$ cat src/rtl/healthcare_alarm_responder.sv
// Ward alarm responder: latches the most severe warning code, drives buzzer/nurse-call, escalates
// on ack timeout. Optional HEALTHCARE_ALARM_EVENT_COUNT_EN adds a saturating alarm-entry counter.
module healthcare_alarm_responder #(
    parameter int unsigned BEEP_PERIOD = 4,
    parameter int unsigned ACK_TIMEOUT = 16,
    parameter int unsigned CLEAR_HOLD  = 3
) (
    input  logic       clock,
    input  logic       resetn,
    input  logic [2:0] abnormalityWarning,
    input  logic       nurseAck,
    output logic [2:0] ledCode,
    output logic       buzzer,
    output logic       callNurse,
    output logic       escalate,
    output logic       alarmActive
`ifdef HEALTHCARE_ALARM_EVENT_COUNT_EN
    ,
    output logic [7:0] eventCount
`endif
);

    localparam int unsigned BeepW = $clog2(BEEP_PERIOD) + 1;
    localparam int unsigned ToW   = $clog2(ACK_TIMEOUT) + 1;
    localparam int unsigned ClrW  = $clog2(CLEAR_HOLD) + 1;

    typedef enum logic [1:0] {
        StIdle,
        StAlert,
        StEscalated,
        StAcked
    } alarmStateT;

    alarmStateT       stateQ, stateD;
    logic [2:0]       warnReg;
    logic [2:0]       ledCodeQ, ledCodeD;
    logic [ToW-1:0]   toCntQ, toCntD;
    logic [BeepW-1:0] beepCntQ, beepCntD;
    logic [ClrW-1:0]  clrCntQ, clrCntD;
    logic             buzzerQ, buzzerD;
    logic             callNurseQ, callNurseD;
    logic             escalateQ, escalateD;
    logic             alarmActiveQ, alarmActiveD;
    logic             enterAlert;
    logic             higherCode;

    assign higherCode = warnReg > ledCodeQ;

    always_comb begin
        stateD     = stateQ;
        ledCodeD   = ledCodeQ;
        toCntD     = toCntQ;
        beepCntD   = beepCntQ;
        clrCntD    = clrCntQ;
        buzzerD    = buzzerQ;
        enterAlert = 1'b0;

        unique case (stateQ)
            StIdle: begin
                buzzerD = 1'b0;
                if (warnReg != 3'd0) begin
                    stateD     = StAlert;
                    ledCodeD   = warnReg;
                    toCntD     = '0;
                    beepCntD   = '0;
                    buzzerD    = 1'b1;
                    enterAlert = 1'b1;
                end
            end
            StAlert: begin
                if (beepCntQ == BeepW'(BEEP_PERIOD - 1)) begin
                    beepCntD = '0;
                    buzzerD  = ~buzzerQ;
                end else begin
                    beepCntD = beepCntQ + 1'b1;
                end
                // A more severe code outranks both ack and timeout and restarts the ack window.
                if (higherCode) begin
                    ledCodeD = warnReg;
                    toCntD   = '0;
                end else if (nurseAck) begin
                    stateD  = StAcked;
                    clrCntD = '0;
                    buzzerD = 1'b0;
                end else if (toCntQ == ToW'(ACK_TIMEOUT - 1)) begin
                    stateD  = StEscalated;
                    buzzerD = 1'b1;
                end else begin
                    toCntD = toCntQ + 1'b1;
                end
            end
            StEscalated: begin
                buzzerD = 1'b1;
                if (higherCode) begin
                    ledCodeD = warnReg;
                end else if (nurseAck) begin
                    stateD  = StAcked;
                    clrCntD = '0;
                    buzzerD = 1'b0;
                end
            end
            StAcked: begin
                buzzerD = 1'b0;
                if (higherCode) begin
                    stateD     = StAlert;
                    ledCodeD   = warnReg;
                    toCntD     = '0;
                    beepCntD   = '0;
                    buzzerD    = 1'b1;
                    enterAlert = 1'b1;
                end else if (warnReg == 3'd0) begin
                    if (clrCntQ == ClrW'(CLEAR_HOLD - 1)) begin
                        stateD   = StIdle;
                        ledCodeD = 3'd0;
                        clrCntD  = '0;
                    end else begin
                        clrCntD = clrCntQ + 1'b1;
                    end
                end else begin
                    clrCntD = '0;
                end
            end
            default: begin
                stateD = StIdle;
            end
        endcase

        callNurseD   = (stateD == StAlert) || (stateD == StEscalated);
        escalateD    = stateD == StEscalated;
        alarmActiveD = stateD != StIdle;
    end

    always_ff @(posedge clock or negedge resetn) begin
        if (!resetn) begin
            stateQ       <= StIdle;
            warnReg      <= 3'd0;
            ledCodeQ     <= 3'd0;
            toCntQ       <= '0;
            beepCntQ     <= '0;
            clrCntQ      <= '0;
            buzzerQ      <= 1'b0;
            callNurseQ   <= 1'b0;
            escalateQ    <= 1'b0;
            alarmActiveQ <= 1'b0;
        end else begin
            stateQ       <= stateD;
            warnReg      <= abnormalityWarning;
            ledCodeQ     <= ledCodeD;
            toCntQ       <= toCntD;
            beepCntQ     <= beepCntD;
            clrCntQ      <= clrCntD;
            buzzerQ      <= buzzerD;
            callNurseQ   <= callNurseD;
            escalateQ    <= escalateD;
            alarmActiveQ <= alarmActiveD;
        end
    end

    assign ledCode     = ledCodeQ;
    assign buzzer      = buzzerQ;
    assign callNurse   = callNurseQ;
    assign escalate    = escalateQ;
    assign alarmActive = alarmActiveQ;

`ifdef HEALTHCARE_ALARM_EVENT_COUNT_EN
    logic [7:0] eventCountQ;

    always_ff @(posedge clock or negedge resetn) begin
        if (!resetn) begin
            eventCountQ <= 8'd0;
        end else if (enterAlert && (eventCountQ != 8'hFF)) begin
            eventCountQ <= eventCountQ + 8'd1;
        end
    end

    assign eventCount = eventCountQ;
`else
    logic unusedEnterAlert;
    assign unusedEnterAlert = enterAlert;
`endif

endmodule

$ cat config.mk
export PLATFORM = ihp-sg13g2
export DESIGN_NAME = healthcare_alarm_responder
export DESIGN_NICKNAME = d
export VERILOG_FILES = /design/src/rtl/healthcare_alarm_responder.sv
export SDC_FILE = /design/constraint.sdc
export NUM_CORES = 1
export LEC_CHECK = 0
export BUFFER_PORTS_ARGS = -buffer_cell sg13g2_buf_4
export CAP_MARGIN = 20
export CORE_UTILIZATION = 45
export DETAILED_ROUTE_END_ITERATION = 10
export PLACE_DENSITY = 0.65
export RECOVER_POWER = 100
export SETUP_SLACK_MARGIN = 0.02
export SYNTH_ARGS = -nofsm -noshare
export SYNTH_HDL_FRONTEND = slang
export SYNTH_SLANG_ARGS = --single-unit
$ cat constraint.sdc
create_clock -name clock -period 2.48 [get_ports clock]
set_clock_uncertainty 0.05 [all_clocks]
set_input_delay 0.372 -clock clock [delete_from_list [all_inputs] [get_ports clock]]
set_output_delay 0.372 -clock clock [all_outputs]
set_load 0.05 [all_outputs]
$ cat ihp-sg13g2_excerpts/config.mk
# From ihp-sg13g2/config.mk (excerpt)
# A value set with ?= is a default, which the design's own settings replace.
export DONT_USE_CELLS += \
sg13g2_lgcp_1 \
sg13g2_sighold \
sg13g2_slgcp_1 \
sg13g2_dfrbp_2
export CORE_MARGIN ?= 17.5
export PLACE_DENSITY ?= 0.65
export MIN_ROUTING_LAYER    ?= Metal2
export MAX_ROUTING_LAYER    ?= Metal5
$ cat ihp-sg13g2_excerpts/tech.lef
# From ihp-sg13g2/lef/sg13g2_tech.lef (excerpt)
LAYER Metal2
  TYPE ROUTING ;
  DIRECTION VERTICAL ;
  PITCH 0.48 ;
  WIDTH 0.20 ;
END Metal2
LAYER Metal3
  TYPE ROUTING ;
  DIRECTION HORIZONTAL ;
  PITCH 0.42 ;
  WIDTH 0.20 ;
END Metal3
LAYER Metal4
  TYPE ROUTING ;
  DIRECTION VERTICAL ;
  PITCH 0.48 ;
  WIDTH 0.20 ;
END Metal4
LAYER Metal5
  TYPE ROUTING ;
  DIRECTION HORIZONTAL ;
  PITCH 0.42 ;
  WIDTH 0.20 ;
END Metal5
# From ihp-sg13g2/lef/sg13g2_stdcell.lef (excerpt)
SITE CoreSite
  CLASS CORE ;
  SIZE 0.48 BY 3.78 ;
END CoreSite
$ cat ihp-sg13g2_excerpts/setRC.tcl
# From ihp-sg13g2/setRC.tcl (excerpt)
# Resistance in kohm and capacitance in pF, per um of wire. Final timing uses extracted values instead.
set_layer_rc -layer Metal2 -resistance 2.53519E-03 -capacitance 1.69121E-04
set_layer_rc -layer Metal3 -resistance 1.54329E-03 -capacitance 1.82832E-04
set_layer_rc -layer Metal4 -resistance 6.31424E-04 -capacitance 1.66454E-04
set_layer_rc -layer Metal5 -resistance 6.84051E-04 -capacitance 8.57431E-05
set_wire_rc -signal -resistance 2.07259E-03 -capacitance 1.73072E-04
set_wire_rc -clock -resistance 2.48603E-03 -capacitance 1.44812E-04
$ cat ihp-sg13g2_excerpts/cells.lib
/* Parts of the Liberty data used for synthesis and timing (excerpt, values as in the source). It
   holds, for a selection of cell families, the type with the most total area after synthesis of run
   1. Some cells of the worst setup path after layout of run 1 are included. Delay tables are given
   for some arcs of that path. The other tables are samples, cut to their first index points. Other
   cells, attributes and tables are omitted. */
/* ihp-sg13g2/lib/sg13g2_stdcell_typ_1p20V_25C.lib */
library (sg13g2_stdcell_typ_1p20V_25C) {
  delay_model : table_lookup;
  capacitive_load_unit (1,pf);
  leakage_power_unit : "1pW";
  time_unit : "1ns";
  voltage_unit : "1V";
  input_threshold_pct_fall : 50;
  input_threshold_pct_rise : 50;
  nom_temperature : 25;
  nom_voltage : 1.2;
  output_threshold_pct_fall : 50;
  output_threshold_pct_rise : 50;
  slew_lower_threshold_pct_fall : 20;
  slew_lower_threshold_pct_rise : 20;
  slew_upper_threshold_pct_fall : 80;
  slew_upper_threshold_pct_rise : 80;
  operating_conditions (sg13g2_stdcell_typ_1p20V_25C) {
    process : 1;
    temperature : 25;
    voltage : 1.2;
  }
  power_lut_template (POWER_7x7ds1) {
    variable_1 : input_transition_time;
    variable_2 : total_output_net_capacitance;
  }
  lu_table_template (TIMING_DELAY_7x7ds1) {
    variable_1 : input_net_transition;
    variable_2 : total_output_net_capacitance;
  }
  power_lut_template (passive_POWER_7x1ds1) {
    variable_1 : input_transition_time;
  }
  cell (sg13g2_dfrbpq_1) {
    area : 48.9888;
    cell_leakage_power : 510.516;
    pin (Q) {
      direction : "output";
      function : "IQ";
      max_capacitance : 0.3;
      timing () {
        related_pin : "CLK";
        timing_sense : non_unate;
        timing_type : rising_edge;
        cell_rise (TIMING_DELAY_7x7ds1) {
          index_1 ("0.0186, 0.0966, 0.174, 0.3294, 0.6408, 1.263, 2.5074");
          index_2 ("0.001, 0.0234, 0.039, 0.0648, 0.108, 0.18, 0.3");
          values ( \
            "0.156312, 0.221556, 0.264872, 0.336742, 0.456284, 0.655461, 0.98727", \
            "0.193883, 0.259702, 0.303134, 0.374646, 0.494267, 0.693571, 1.02603", \
            "0.219552, 0.28525, 0.328671, 0.400172, 0.519756, 0.718981, 1.05283", \
            "0.258003, 0.323679, 0.367198, 0.438686, 0.558207, 0.75734, 1.0894", \
            "0.313349, 0.378983, 0.422406, 0.494019, 0.613563, 0.812697, 1.14462", \
            "0.389671, 0.455303, 0.498808, 0.570266, 0.689911, 0.889149, 1.22102", \
            "0.492522, 0.55849, 0.601935, 0.673454, 0.793027, 0.992345, 1.32417" \
          );
        }
      }
    }
    pin (CLK) {
      direction : "input";
      capacitance : 0.00276968;
      rise_capacitance : 0.00296935;
      fall_capacitance : 0.00253673;
      internal_power () {
        rise_power (passive_POWER_7x1ds1) {
          index_1 ("0.0186, 0.0966, 0.174");
          values ( \
            "0.0110468, 0.0106605, 0.0106869" \
          );
        }
      }
    }
    pin (D) {
      direction : "input";
      capacitance : 0.00141962;
      rise_capacitance : 0.00140953;
      fall_capacitance : 0.00142972;
    }
    pin (RESET_B) {
      direction : "input";
      capacitance : 0.00508666;
      rise_capacitance : 0.00509659;
      fall_capacitance : 0.00507838;
    }
    ff (IQ,IQN) {
      clear : "RESET_B'";
      clocked_on : "CLK";
      next_state : "D";
    }
  }
  cell (sg13g2_inv_1) {
    area : 5.4432;
    cell_leakage_power : 63.0032;
    pin (Y) {
      direction : "output";
      function : "!(A)";
      max_capacitance : 0.3;
    }
    pin (A) {
      direction : "input";
      capacitance : 0.00286745;
      rise_capacitance : 0.0029192;
      fall_capacitance : 0.00281571;
    }
  }
  cell (sg13g2_nand2_1) {
    area : 7.2576;
    cell_leakage_power : 81.2456;
    pin (Y) {
      direction : "output";
      function : "!(A*B)";
      max_capacitance : 0.3;
    }
    pin (A) {
      direction : "input";
      capacitance : 0.00288593;
      rise_capacitance : 0.00292764;
      fall_capacitance : 0.00284422;
    }
    pin (B) {
      direction : "input";
      capacitance : 0.00297812;
      rise_capacitance : 0.00309603;
      fall_capacitance : 0.0028602;
    }
  }
  cell (sg13g2_nor2_1) {
    area : 7.2576;
    cell_leakage_power : 82.9235;
    pin (Y) {
      direction : "output";
      function : "!(A+B)";
      max_capacitance : 0.3;
      timing () {
        related_pin : "A";
        timing_sense : negative_unate;
        timing_type : combinational;
        cell_rise (TIMING_DELAY_7x7ds1) {
          index_1 ("0.0186, 0.0966, 0.174, 0.3294, 0.6408, 1.263, 2.5074");
          index_2 ("0.001, 0.0234, 0.039, 0.0648, 0.108, 0.18, 0.3");
          values ( \
            "0.0419479, 0.172917, 0.262696, 0.410879, 0.65908, 1.07259, 1.76256", \
            "0.0656106, 0.20404, 0.294121, 0.442904, 0.691418, 1.10509, 1.79543", \
            "0.078468, 0.231196, 0.322426, 0.471306, 0.720053, 1.13415, 1.82326", \
            "0.0942048, 0.278964, 0.376611, 0.528871, 0.778382, 1.19248, 1.88214", \
            "0.113173, 0.354733, 0.468592, 0.635964, 0.89528, 1.31255, 2.0027", \
            "0.138483, 0.462657, 0.607311, 0.806095, 1.09842, 1.54006, 2.23976", \
            "0.171975, 0.607649, 0.801928, 1.06065, 1.41535, 1.92632, 2.68189" \
          );
        }
      }
    }
    pin (A) {
      direction : "input";
      capacitance : 0.00304068;
      rise_capacitance : 0.00301218;
      fall_capacitance : 0.00306918;
    }
    pin (B) {
      direction : "input";
      capacitance : 0.00291906;
      rise_capacitance : 0.00299277;
      fall_capacitance : 0.00284534;
    }
  }
  cell (sg13g2_o21ai_1) {
    area : 9.072;
    cell_leakage_power : 126.64;
    pin (Y) {
      direction : "output";
      function : "!((A1+A2)*B1)";
      max_capacitance : 0.3;
      internal_power () {
        related_pin : "B1";
        rise_power (POWER_7x7ds1) {
          index_1 ("0.0186, 0.0966, 0.174");
          index_2 ("0.001, 0.0234");
          values ( \
            "0.00172614, 0.00224959", \
            "0.00156982, 0.00200902", \
            "0.00172095, 0.00186158" \
          );
        }
      }
    }
    pin (A1) {
      direction : "input";
      capacitance : 0.00337155;
      rise_capacitance : 0.00346418;
      fall_capacitance : 0.00327892;
    }
    pin (A2) {
      direction : "input";
      capacitance : 0.0033406;
      rise_capacitance : 0.00352754;
      fall_capacitance : 0.00315366;
    }
    pin (B1) {
      direction : "input";
      capacitance : 0.00320963;
      rise_capacitance : 0.00329962;
      fall_capacitance : 0.00311964;
    }
  }
}
==> Use of the excerpt's cells after synthesis of run 1 <==
{ "synth_cells_by_type": {"columns": ["lib_cell", "count", "area_um2"], "rows": [
  ["dfrbpq_1", 23, 1126.7],
  ["o21ai_1", 22, 199.6],
  ["nand2_1", 17, 123.4],
  ["nor2_1", 13, 94.3],
  ["inv_1", 12, 65.3],
  ["other types (18)", 50, 538.7],
  ["all cells", 137, 2148.1]
]} }

==> Slew, load and delay along the final worst setup path of run 1 <==
Loads are pin plus wire capacitance. Wire resistance can move a delay away from a plain table lookup.
{ "layout_path_start": {"path_kind": "register to register", "launch_clock_arrival_ns": 0.1936} }
{ "layout_arcs": {"columns": ["lib_cell", "pins", "edge_in_out", "wire_delay_in_ns", "input_slew_ns", "fanout", "load_pF", "arc_delay_ns"], "rows": [
  ["dfrbpq_1", "CLK to Q", "rise to rise", 0.0000, 0.0582, 8, 0.0366, 0.2772],
  ["inv_1", "A to Y", "rise to fall", 0.0006, 0.1536, 4, 0.0159, 0.1110],
  ["buf_1", "A to X", "fall to fall", 0.0001, 0.0845, 6, 0.0252, 0.1406],
  ["nor2_1", "A to Y", "fall to rise", 0.0002, 0.0843, 3, 0.0123, 0.1311],
  ["nand2_1", "B to Y", "rise to fall", 0.0001, 0.1229, 3, 0.0107, 0.1126],
  ["nor3_1", "C to Y", "fall to rise", 0.0001, 0.0803, 4, 0.0174, 0.2248],
  ["a22oi_1", "A1 to Y", "rise to fall", 0.0003, 0.2490, 1, 0.0043, 0.1303],
  ["o21ai_1", "B1 to Y", "fall to rise", 0.0000, 0.0890, 1, 0.0035, 0.0584]
]} }
{ "layout_capture": {"arrival_ns": 1.3810, "required_ns": 2.5080, "path_slack_ns": 1.1270} }

==> flow_metrics.env, run 1 <==
export IMPL_outcome="complete, no violations"
export IMPL_leakagePower_uw=0.138
export IMPL_seq_area_um2=1130
export IMPL_tap_cell_count=0
export IMPL_start_kind="register"
export IMPL_fp_dieH_um=104
export IMPL_fin_ws_ps=1130
export IMPL_cts_buffers=5
export IMPL_drc_errors=0
export IMPL_initial_core_util=0.487
export IMPL_setup_viol=0
export IMPL_rows=17
export IMPL_dpl_cell_area_um2=2350
export IMPL_dp_slack_ps=1140
export IMPL_clk_pin_slew_ps=70
export IMPL_grt_max_degree=9
export IMPL_syn_area_um2=2150
export IMPL_avgSynthCellArea_um2=15.7
export IMPL_cts_tree="done"
export IMPL_hp_class="reg2reg"
export IMPL_criticalPathCategory="reg2reg"
export IMPL_synth_comb_area_leader="simple AND/OR/NAND/NOR gates"
export IMPL_powerDensity_nw_per_um2=483
export IMPL_synth_area_leaders="dfrbpq_1, o21ai_1, nand2_1"
export IMPL_clkLatencyLatePin_ps=210
export IMPL_fp_coreArea_um2=4410
export IMPL_ios=13
export IMPL_syn_nets=143
export IMPL_max_slew_margin_rel=0.900
export IMPL_first_pass_iters=4
export IMPL_synth_xor_xnor_area_share=0.0203
export IMPL_synthMuxAreaShare=0.0169
export IMPL_cp_max_fo=8
export IMPL_grt_pass1_vias=1020
export IMPL_critPathRequiredTime_ps=2510
export IMPL_cpPeakStageDelay_ps=280
export IMPL_synth_cells=137
export IMPL_die_area_um2=10800
export IMPL_drive_gt1_frac=0.0440
export IMPL_rsz0062_at_grt="no"
export IMPL_wl_metal4_um=121
export IMPL_ir_drop_v=0.00286
export IMPL_slowest_stage="dfrbpq_1"
export IMPL_hold_viol=0
export IMPL_htreeDepth=2
export IMPL_wl_metal2_um=1810
export IMPL_yosysSeqAreaShare=0.525
export IMPL_wl_metal3_um=1620
export IMPL_antenna_cells=0
export IMPL_synthSimpleGateAreaFrac=0.241
export IMPL_fin_crit_sh=0.546
export IMPL_synth_seq_cells=23
export IMPL_drt_initial_drc_count=67
export IMPL_die_w_um=104
export IMPL_slew_violations=0
export IMPL_timing_setup_tns_ps=0
export IMPL_cp_num_buf_inv=2
export IMPL_cts_root_buf="buf_2"
export IMPL_layout_min_cycle_time_ps=1350
export IMPL_fmax_mhz=739
export IMPL_place_congestion=0.470
export IMPL_grtUsageTotal=0.0506
export IMPL_crit_arrival_ps=1380
export IMPL_wl_um=3560
export IMPL_multi_input_area_um2=940
export IMPL_worst_slew_pin_transition_ps=252
export IMPL_synth_top_area_frac=0.525
export IMPL_critPathTopFamily="simple AND/OR/NAND/NOR gates"
export IMPL_grt_pass1_wl_um=6060
export IMPL_area_delta_synth_final_pct=8.70
export IMPL_nets=166
export IMPL_ys_types=23
export IMPL_antenna_found_initial=0
export IMPL_clk_path_buf_depth=2
export IMPL_vias=1034
export IMPL_synth_compound_area_share=0.164
export IMPL_gr_total_overflow=0
export IMPL_postCtsSetupRepairBufs=0
export IMPL_cap_violations=0
export IMPL_synth_top_area_cell="dfrbpq_1"
export IMPL_yosysWarnings=1
export IMPL_drv_fanout=0
export IMPL_worstPathCellList="inv_1, buf_1, nor2_1, nand2_1, nor3_1, a22oi_1, o21ai_1"
export IMPL_cts_resized_gates=0
export IMPL_hpwlAfterDp_um=2780
export IMPL_portBuffers=12
export IMPL_hold_buffers=0
export IMPL_worst_setup_path_end_kind="register"
export IMPL_wl_per_cell_um=22.4
export IMPL_stdcell_area_um2=2340
export IMPL_ant_nets=0
export IMPL_clock_sinks=23
export IMPL_nFillCells=259
export IMPL_via_per_inst=6.50
cell usage after synthesis:
cell and n:
and2_1 3, a221oi_1 2, nand2b_2 1, dfrbpq_1 23
mux2_1 2, and3_2 1, nand2_1 17, a21o_1 2
nor3_2 1, o21ai_1 22, nor2_2 1, nor3_1 6
nand3_1 9, buf_1 1, nor2b_1 2, nand2b_1 2
or3_1 1, inv_1 12, xnor2_1 3, nor4_1 3
a22oi_1 4, a21oi_1 6, nor2_1 13
cell families (layout without fill, tap and decap cells):
group           Yosys count  after routing
compound gates           36             36
xor+xnor                  3              3
buf+inv                  13             35
flops                    23             23
mux                       2              2
simple gates             60             60
flip-flops by register name (all words and copies together), names as in the netlist:
register,flops
clrCntQ,3
toCntQ,5
alarmActive,1
buzzer,1
warnReg,3
escalate,1
callNurse,1
beepCntQ,3
stateQ,2
ledCode,3
power breakdown:
part	internal, uW	total [uW]	switching [uW]
registers	613	662	49.4
logic	117	348	231
clock network	41.6	118	76.5
total	771	1130	357
layout by cell type, fill, tap and decap left out, drive strengths merged:
cell type and n:
or3 1, nor2b 2, a21oi 6, xnor2 3, dfrbpq 23, nor4 3, a22oi 4, buf 19
nand2b 3, nor3 7, dlygate4sd2 3, nand2 17, and3 1, a221oi 2, nor2 14, nand3 9
mux2 2, a21o 2, inv 13, o21ai 22, and2 3
layer usage:
layer   vias to the layer above  GRT usage  share of wire
Metal1                      535          -              -
Metal4                        2          0          0.034
Metal3                       28     0.0815           0.46
Metal2                      469      0.127           0.51
Metal5                        -          0         0.0011
through the flow:
stage	total power, uW	utilization	cells	hold slack (ps)
after floorplan	933	-	137	200
after global placement	1050	0.533	153	216
after detailed placement	1050	0.533	153	213
after CTS	1170	0.545	159	203
after global routing	1200	0.529	159	253
final	1130	0.529	159	227
worst min-delay path: stages (launching register included):
cell and delay, ps:
dfrbpq_1 190, nand2_1 30, a21oi_1 30
path summary, 6_finish.rpt:
path                                           end  slack [ps]               startpoint  cells after the start
min                        beepCntQ[2]$_DFFE_PN0P_         230  beepCntQ[2]$_DFFE_PN0P_                      2
max reg2reg                  toCntQ[1]$_DFFE_PN0P_        1130      stateQ[0]$_DFF_PN0_                      7
min reg2reg                beepCntQ[2]$_DFFE_PN0P_         230  beepCntQ[2]$_DFFE_PN0P_                      2
max in group asynchronous  beepCntQ[2]$_DFFE_PN0P_        1540                   resetn                      3
max                          toCntQ[1]$_DFFE_PN0P_        1130      stateQ[0]$_DFF_PN0_                      7
min in group asynchronous     warnReg[2]$_DFF_PN0_         320                   resetn                      1
final cells by class:
| class | count | area share |
|---|---|---|
| Clock buffer | 5 | 0.0194 |
| Multi-Input combinational cell | 101 | 0.402 |
| Timing Repair Buffer | 17 | 0.0653 |
| Sequential cell | 23 | 0.483 |
| Inverter | 12 | 0.0280 |
| Clock inverter | 1 | 0.00233 |
Power figures use the tool's default switching activity.
==> run 2, diff against run 1 <==
Clock period 2.48 ns to 1.3 ns, I/O delays scaled along.
==> run 2 against run 1 <==
Net effect: total power rose by 98%; sequential power rose by 90%; sequential share of layout area fell by 3.2 points; global-route usage rose by 0.16 points; via count rose by 5.0%; largest cell class unchanged; clock power rose by 92%; utilization rose by 3.7 points; non-clock buffer count rose by 14; largest power group unchanged.
==> flow_metrics.env, run 2 (synthesis results as in run 1) <==
export IMPL_outcome="complete, no violations"
export IMPL_nets=180
export IMPL_layout_min_cycle_time_ps=1210
export IMPL_antenna_cells=0
export IMPL_cp_startpoint="ledCode[0]$_DFFE_PN0P_"
export IMPL_cp_max_fo=4
export IMPL_wl_um=3750
export IMPL_p_clk_frac=0.101
export IMPL_powerDensity_nw_per_um2=892
export IMPL_clk_path_buf_depth=2
export IMPL_rsz0062_at_grt="yes"
export IMPL_wl_metal2_um=1990
export IMPL_via_per_inst=6.28
export IMPL_rows=17
export IMPL_timing_setup_tns_ps=0
export IMPL_ant_nets=0
export IMPL_clk_pin_slew_ps=70
export IMPL_hp_class="reg2reg"
export IMPL_cts_tree="done"
export IMPL_dp_slack_ps=94.7
export IMPL_setup_viol=0
export IMPL_crit_arrival_ps=1240
export IMPL_fin_ws_ps=91.6
export IMPL_ios=13
export IMPL_largest_reg_flops=5
export IMPL_wl_per_cell_um=21.7
export IMPL_fp_dieH_um=104
export IMPL_hold_viol=0
export IMPL_layout_common_cells="dfrbpq_1, o21ai_1, buf_1, nand2_1"
export IMPL_drv_fanout=0
export IMPL_criticalPathCategory="reg2reg"
export IMPL_drt_initial_drc_count=71
export IMPL_p_int_uw=1520
export IMPL_clkLatencyLatePin_ps=210
export IMPL_clock_sinks=23
export IMPL_grtUsageTotal=0.0523
export IMPL_die_w_um=104
export IMPL_worst_setup_path_end_kind="register"
export IMPL_area_delta_synth_final_pct=16.4
export IMPL_worst_slew_pin_transition_ps=309
export IMPL_fmax_mhz=828
export IMPL_seq_area_um2=1130
export IMPL_p_sw_frac=0.317
export IMPL_tap_cell_count=0
export IMPL_r2r_start="ledCode[0]$_DFFE_PN0P_"
export IMPL_combPwrFrac=0.332
export IMPL_cap_violations=0
export IMPL_place_congestion=0.472
export IMPL_fp_coreArea_um2=4410
export IMPL_nFillCells=242
export IMPL_hold_start="beepCntQ[2]$_DFFE_PN0P_"
export IMPL_portBuffers=12
export IMPL_max_slew_margin_rel=0.877
export IMPL_layout_commonest_cell="dfrbpq_1"
export IMPL_initial_core_util=0.487
export IMPL_p_seq_frac=0.566
export IMPL_cts_buffers=5
export IMPL_first_pass_iters=4
export IMPL_antenna_found_initial=0
export IMPL_wl_metal4_um=125
export IMPL_fin_util=0.567
export IMPL_fin_crit_sh=0.930
export IMPL_die_area_um2=10800
export IMPL_ir_drop_v=0.00625
export IMPL_slew_violations=0
export IMPL_critPathRequiredTime_ps=1330
export IMPL_htreeDepth=2
export IMPL_grt_pass1_wl_um=6180
export IMPL_leakagePower_uw=0.132
export IMPL_grt_max_degree=9
export IMPL_grt_pass1_vias=1051
export IMPL_p_switching_uw=706
export IMPL_drive_gt1_frac=0.0925
export IMPL_drc_errors=0
export IMPL_regMostFlops="toCntQ"
export IMPL_cts_root_buf="buf_2"
export IMPL_start_kind="register"
export IMPL_vias=1086
export IMPL_multi_input_area_um2=963
export IMPL_gr_total_overflow=0
export IMPL_hpwlAfterDp_um=2840
export IMPL_wl_metal3_um=1640
[run 2: cell types whose count changed in the layout (fill, tap and decap cells not counted), sizes merged]
cell         before  now
buf              19   30
dlygate4sd3       0    3
[run 2: layer usage]
| layer | GRT usage | vias to the layer above | share of wire |
|---|---|---|---|
| Metal2 | 0.138 | 486 | 0.53 |
| Metal1 | - | 564 | - |
| Metal4 | 0 | 0 | 0.033 |
| Metal5 | 0 | - | 0 |
| Metal3 | 0.0791 | 36 | 0.44 |
[run 2: power groups by stage]
stage               Sequential, uW  Combinational, uW  Clock (uW)
global placement              1280                731           0
global route                  1280                818         260
CTS                           1270                755         231
finish                        1260                741         226
floorplan                     1380                399           0
detailed placement            1290                749           0
[run 2: timing repair]
item | in CTS | in global routing
hold endpoints to repair | 0 | 3
hold buffers | 0 | 3
endpoints found under the setup margin | 0 | 11
gates resized for setup | 0 | 2
setup buffers | 0 | 4
[run 2: metrics by stage]
| step | hold WS [ps] | instances | power [uW] | area, um^2 |
|---|---|---|---|---|
| after global placement | 208 | 160 | 2010 | 2410 |
| final | 227 | 173 | 2230 | 2500 |
| after CTS | 19.6 | 166 | 2250 | 2460 |
| after detailed placement | 213 | 160 | 2040 | 2410 |
| after global routing | 253 | 173 | 2360 | 2500 |
| after floorplan | 177 | 137 | 1780 | 2150 |
[run 2: worst paths after layout]
kind | to | slack [ps] | cells after the start
setup / recovery | escalate$_DFF_PN0_ | 90 | 6
hold / removal | beepCntQ[2]$_DFFE_PN0P_ | 230 | 2
setup reg to reg | escalate$_DFF_PN0_ | 90 | 6
hold reg to reg | beepCntQ[2]$_DFFE_PN0P_ | 230 | 2
max in group asynchronous | clrCntQ[2]$_DFFE_PN0P_ | 640 | 2
min in group asynchronous | toCntQ[3]$_DFFE_PN0P_ | 260 | 1
[run 2: critical path: stages, from the launching register on]
cell and delay (ps):
dfrbpq_1 200, nand2b_2 130, o21ai_1 120, and3_2 180
nor2_2 60, a221oi_1 220, nor2b_1 140
[run 2: final cells by class]
type	count	area share
clock buffers	5	0.0181
clock inverters	1	0.00218
repair buffers	31	0.118
flip-flops and latches	23	0.451
multi-input cells	101	0.385
inverters	12	0.0261
==> run 3, diff against run 2 <==
Settings changed: ABC_AREA set to 1.
==> run 3 against run 2 <==
Net effect: setup slack improved by 43 ps; combinational power increased by 26%; non-clock buffer count decreased by 11; first-iteration DRC count decreased by 11%; die area increased by 3.6%; sequential share of layout area decreased by 0.058 points; critical path depth increased by 3; critical path type unchanged; largest power group unchanged.
==> flow_metrics.env, run 3 <==
export IMPL_worstPathCellList="inv_1, nor3_2, nand3_1, nand2_1, nand2_2, nand2_2, buf_1, nand2_1, o21ai_1"
export IMPL_fin_ws_ps=135
export IMPL_clk_path_buf_depth=2
export IMPL_layout_min_cycle_time_ps=1170
export IMPL_largest_reg_flops=5
export IMPL_ios=13
export IMPL_synth_top_area_cell="dfrbpq_1"
export IMPL_finalPower_uw=2570
export IMPL_p_seq_frac=0.520
export IMPL_grt_pass1_wl_um=5620
export IMPL_first_pass_iters=3
export IMPL_initial_core_util=0.472
export IMPL_combPwrFrac=0.364
export IMPL_cts_root_buf="buf_4"
export IMPL_layout_commonest_cell="nand2_1"
export IMPL_rows=18
export IMPL_synth_seq_cells=23
export IMPL_grt_max_degree=9
export IMPL_wl_metal4_um=68
export IMPL_dp_cells=178
export IMPL_drc_errors=0
export IMPL_yosysMostFrequentCell="nand2_1"
export IMPL_critPathTopFamily="simple AND/OR/NAND/NOR gates"
export IMPL_ir_drop_v=0.0118
export IMPL_wl_per_cell_um=17.7
export IMPL_antenna_cells=0
export IMPL_cts_buffers=5
export IMPL_dp_slack_ps=136
export IMPL_gr_total_overflow=0
export IMPL_fmax_mhz=858
export IMPL_hold_buffers=0
export IMPL_instances_no_fill=186
export IMPL_leakagePower_uw=0.150
export IMPL_die_area_um2=11200
export IMPL_slew_violations=0
export IMPL_avgSynthCellArea_um2=14.2
export IMPL_criticalPathCategory="reg2reg"
export IMPL_fp_coreArea_um2=4800
export IMPL_die_w_um=106
export IMPL_whs_ps=163
export IMPL_timing_setup_tns_ps=0
export IMPL_cp_max_fo=4
export IMPL_synth_cells=160
export IMPL_rsz0062_at_grt="no"
export IMPL_critPathRequiredTime_ps=1310
export IMPL_fin_crit_sh=0.896
export IMPL_setup_viol=0
export IMPL_powerDensity_nw_per_um2=1020
export IMPL_syn_nets=166
export IMPL_p_switching_uw=874
export IMPL_p_sw_frac=0.340
export IMPL_layout_common_cells="nand2_1, dfrbpq_1, nor2_1, inv_1, buf_1"
export IMPL_synth_top_area_frac=0.498
export IMPL_clock_sinks=23
export IMPL_synth_area_leaders="dfrbpq_1, nand2_1, nor2_1"
export IMPL_worst_slew_pin_transition_ps=222
export IMPL_start_kind="register"
export IMPL_syn_area_um2=2260
export IMPL_ys_types=23
export IMPL_place_congestion=0.457
export IMPL_synth_ff_type="dfrbpq_1"
export IMPL_grt_pass1_vias=987
export IMPL_slowest_stage="dfrbpq_1"
export IMPL_cap_violations=0
export IMPL_antenna_found_initial=0
export IMPL_p_clk_frac=0.116
export IMPL_yosysSeqAreaShare=0.498
export IMPL_drv_fanout=0
export IMPL_hpwlAfterDp_um=2550
export IMPL_nets=193
export IMPL_drive_gt1_frac=0.134
export IMPL_max_slew_margin_rel=0.911
export IMPL_synthTopCellsByCount="nand2_1, dfrbpq_1, nor2_1"
export IMPL_fp_dieH_um=106
export IMPL_wl_metal2_um=1830
export IMPL_p_int_uw=1700
export IMPL_ant_nets=0
export IMPL_cts_tree="done"
export IMPL_cpPeakStageDelay_ps=230
export IMPL_cp_num_buf_inv=2
export IMPL_clk_pin_slew_ps=50
export IMPL_clkLatencyLatePin_ps=190
export IMPL_yosysWarnings=1
export IMPL_area_delta_synth_final_pct=10.7
export IMPL_tap_cell_count=0
export IMPL_grtUsageTotal=0.0460
export IMPL_htreeDepth=2
export IMPL_outcome="complete, no violations"
export IMPL_wl_um=3290
export IMPL_vias=995
export IMPL_wl_metal3_um=1380
export IMPL_drt_initial_drc_count=63
export IMPL_hp_class="in2reg"
export IMPL_crit_arrival_ps=1170
export IMPL_regMostFlops="toCntQ"
export IMPL_via_per_inst=5.35
export IMPL_worst_setup_path_end_kind="register"
export IMPL_portBuffers=12
export IMPL_hold_viol=0
[run 3: what timing repair did]
action | CTS | global route
endpoints found under the setup margin | 0 | 3
hold endpoints to repair | 0 | 0
setup buffers | 0 | 2
gates resized for setup | 0 | 3
[run 3: final timing paths]
| check | startpoint | to | slack [ps] | cells after the start |
|---|---|---|---|---|
| min reg2reg | beepCntQ[2]$_DFFE_PN0P_ | beepCntQ[2]$_DFFE_PN0P_ | 230 | 1 |
| min in group asynchronous | resetn | toCntQ[4]$_DFFE_PN0P_ | 260 | 1 |
| max | toCntQ[1]$_DFFE_PN0P_ | toCntQ[3]$_DFFE_PN0P_ | 130 | 9 |
| max in group asynchronous | resetn | buzzer$_DFF_PN0_ | 670 | 2 |
| min | abnormalityWarning[1] | warnReg[1]$_DFF_PN0_ | 160 | 1 |
| max reg2reg | toCntQ[1]$_DFFE_PN0P_ | toCntQ[3]$_DFFE_PN0P_ | 130 | 9 |
[run 3: area by class of cell]
type | instances | area, um^2
multi-input cells | 113 | 985
repair buffers | 20 | 176
clock buffers | 5 | 72.6
clock inverters | 1 | 5.44
fillers | 297 | 2290
inverters | 24 | 140
flip-flops and latches | 23 | 1130
[run 3: per-layer routing]
| metal | part of all wire | up-vias | global-route usage |
|---|---|---|---|
| Metal1 | - | 565 | - |
| Metal2 | 0.56 | 418 | 0.117 |
| Metal3 | 0.42 | 12 | 0.0705 |
| Metal4 | 0.021 | 0 | 0.00175 |
| Metal5 | 0 | - | 0 |
[run 3: worst register-to-register path, stage by stage (launching register included)]
cell and delay, ps:
dfrbpq_1 230, inv_1 70, nor3_2 140, nand3_1 140
nand2_1 70, nand2_2 70, nand2_2 50, buf_1 110
nand2_1 60, o21ai_1 50
[run 3: per-stage QoR]
| stage | utilization | cell area [um^2] |
|---|---|---|
| finish | 0.522 | 2510 |
| global route | 0.522 | 2510 |
| CTS | 0.533 | 2560 |
| detailed placement | 0.517 | 2480 |
| global placement | 0.517 | 2480 |
| floorplan | - | 2260 |
[run 3: kinds of logic after synthesis]
logic type,synth area share
buffers and inverters,0.0633
XOR/XNOR,0.0192
flip-flops,0.498
AO/OA/AOI/OAI,0.0777
AND/OR/NAND/NOR,0.342
[run 3: power by group through the flow]
stage	combinational, uW	sequential [uW]	clock (uW)
finish	935	1340	297
global route	1070	1350	336
CTS	991	1340	309
detailed placement	985	1360	0
global placement	978	1350	0
floorplan	570	1480	0
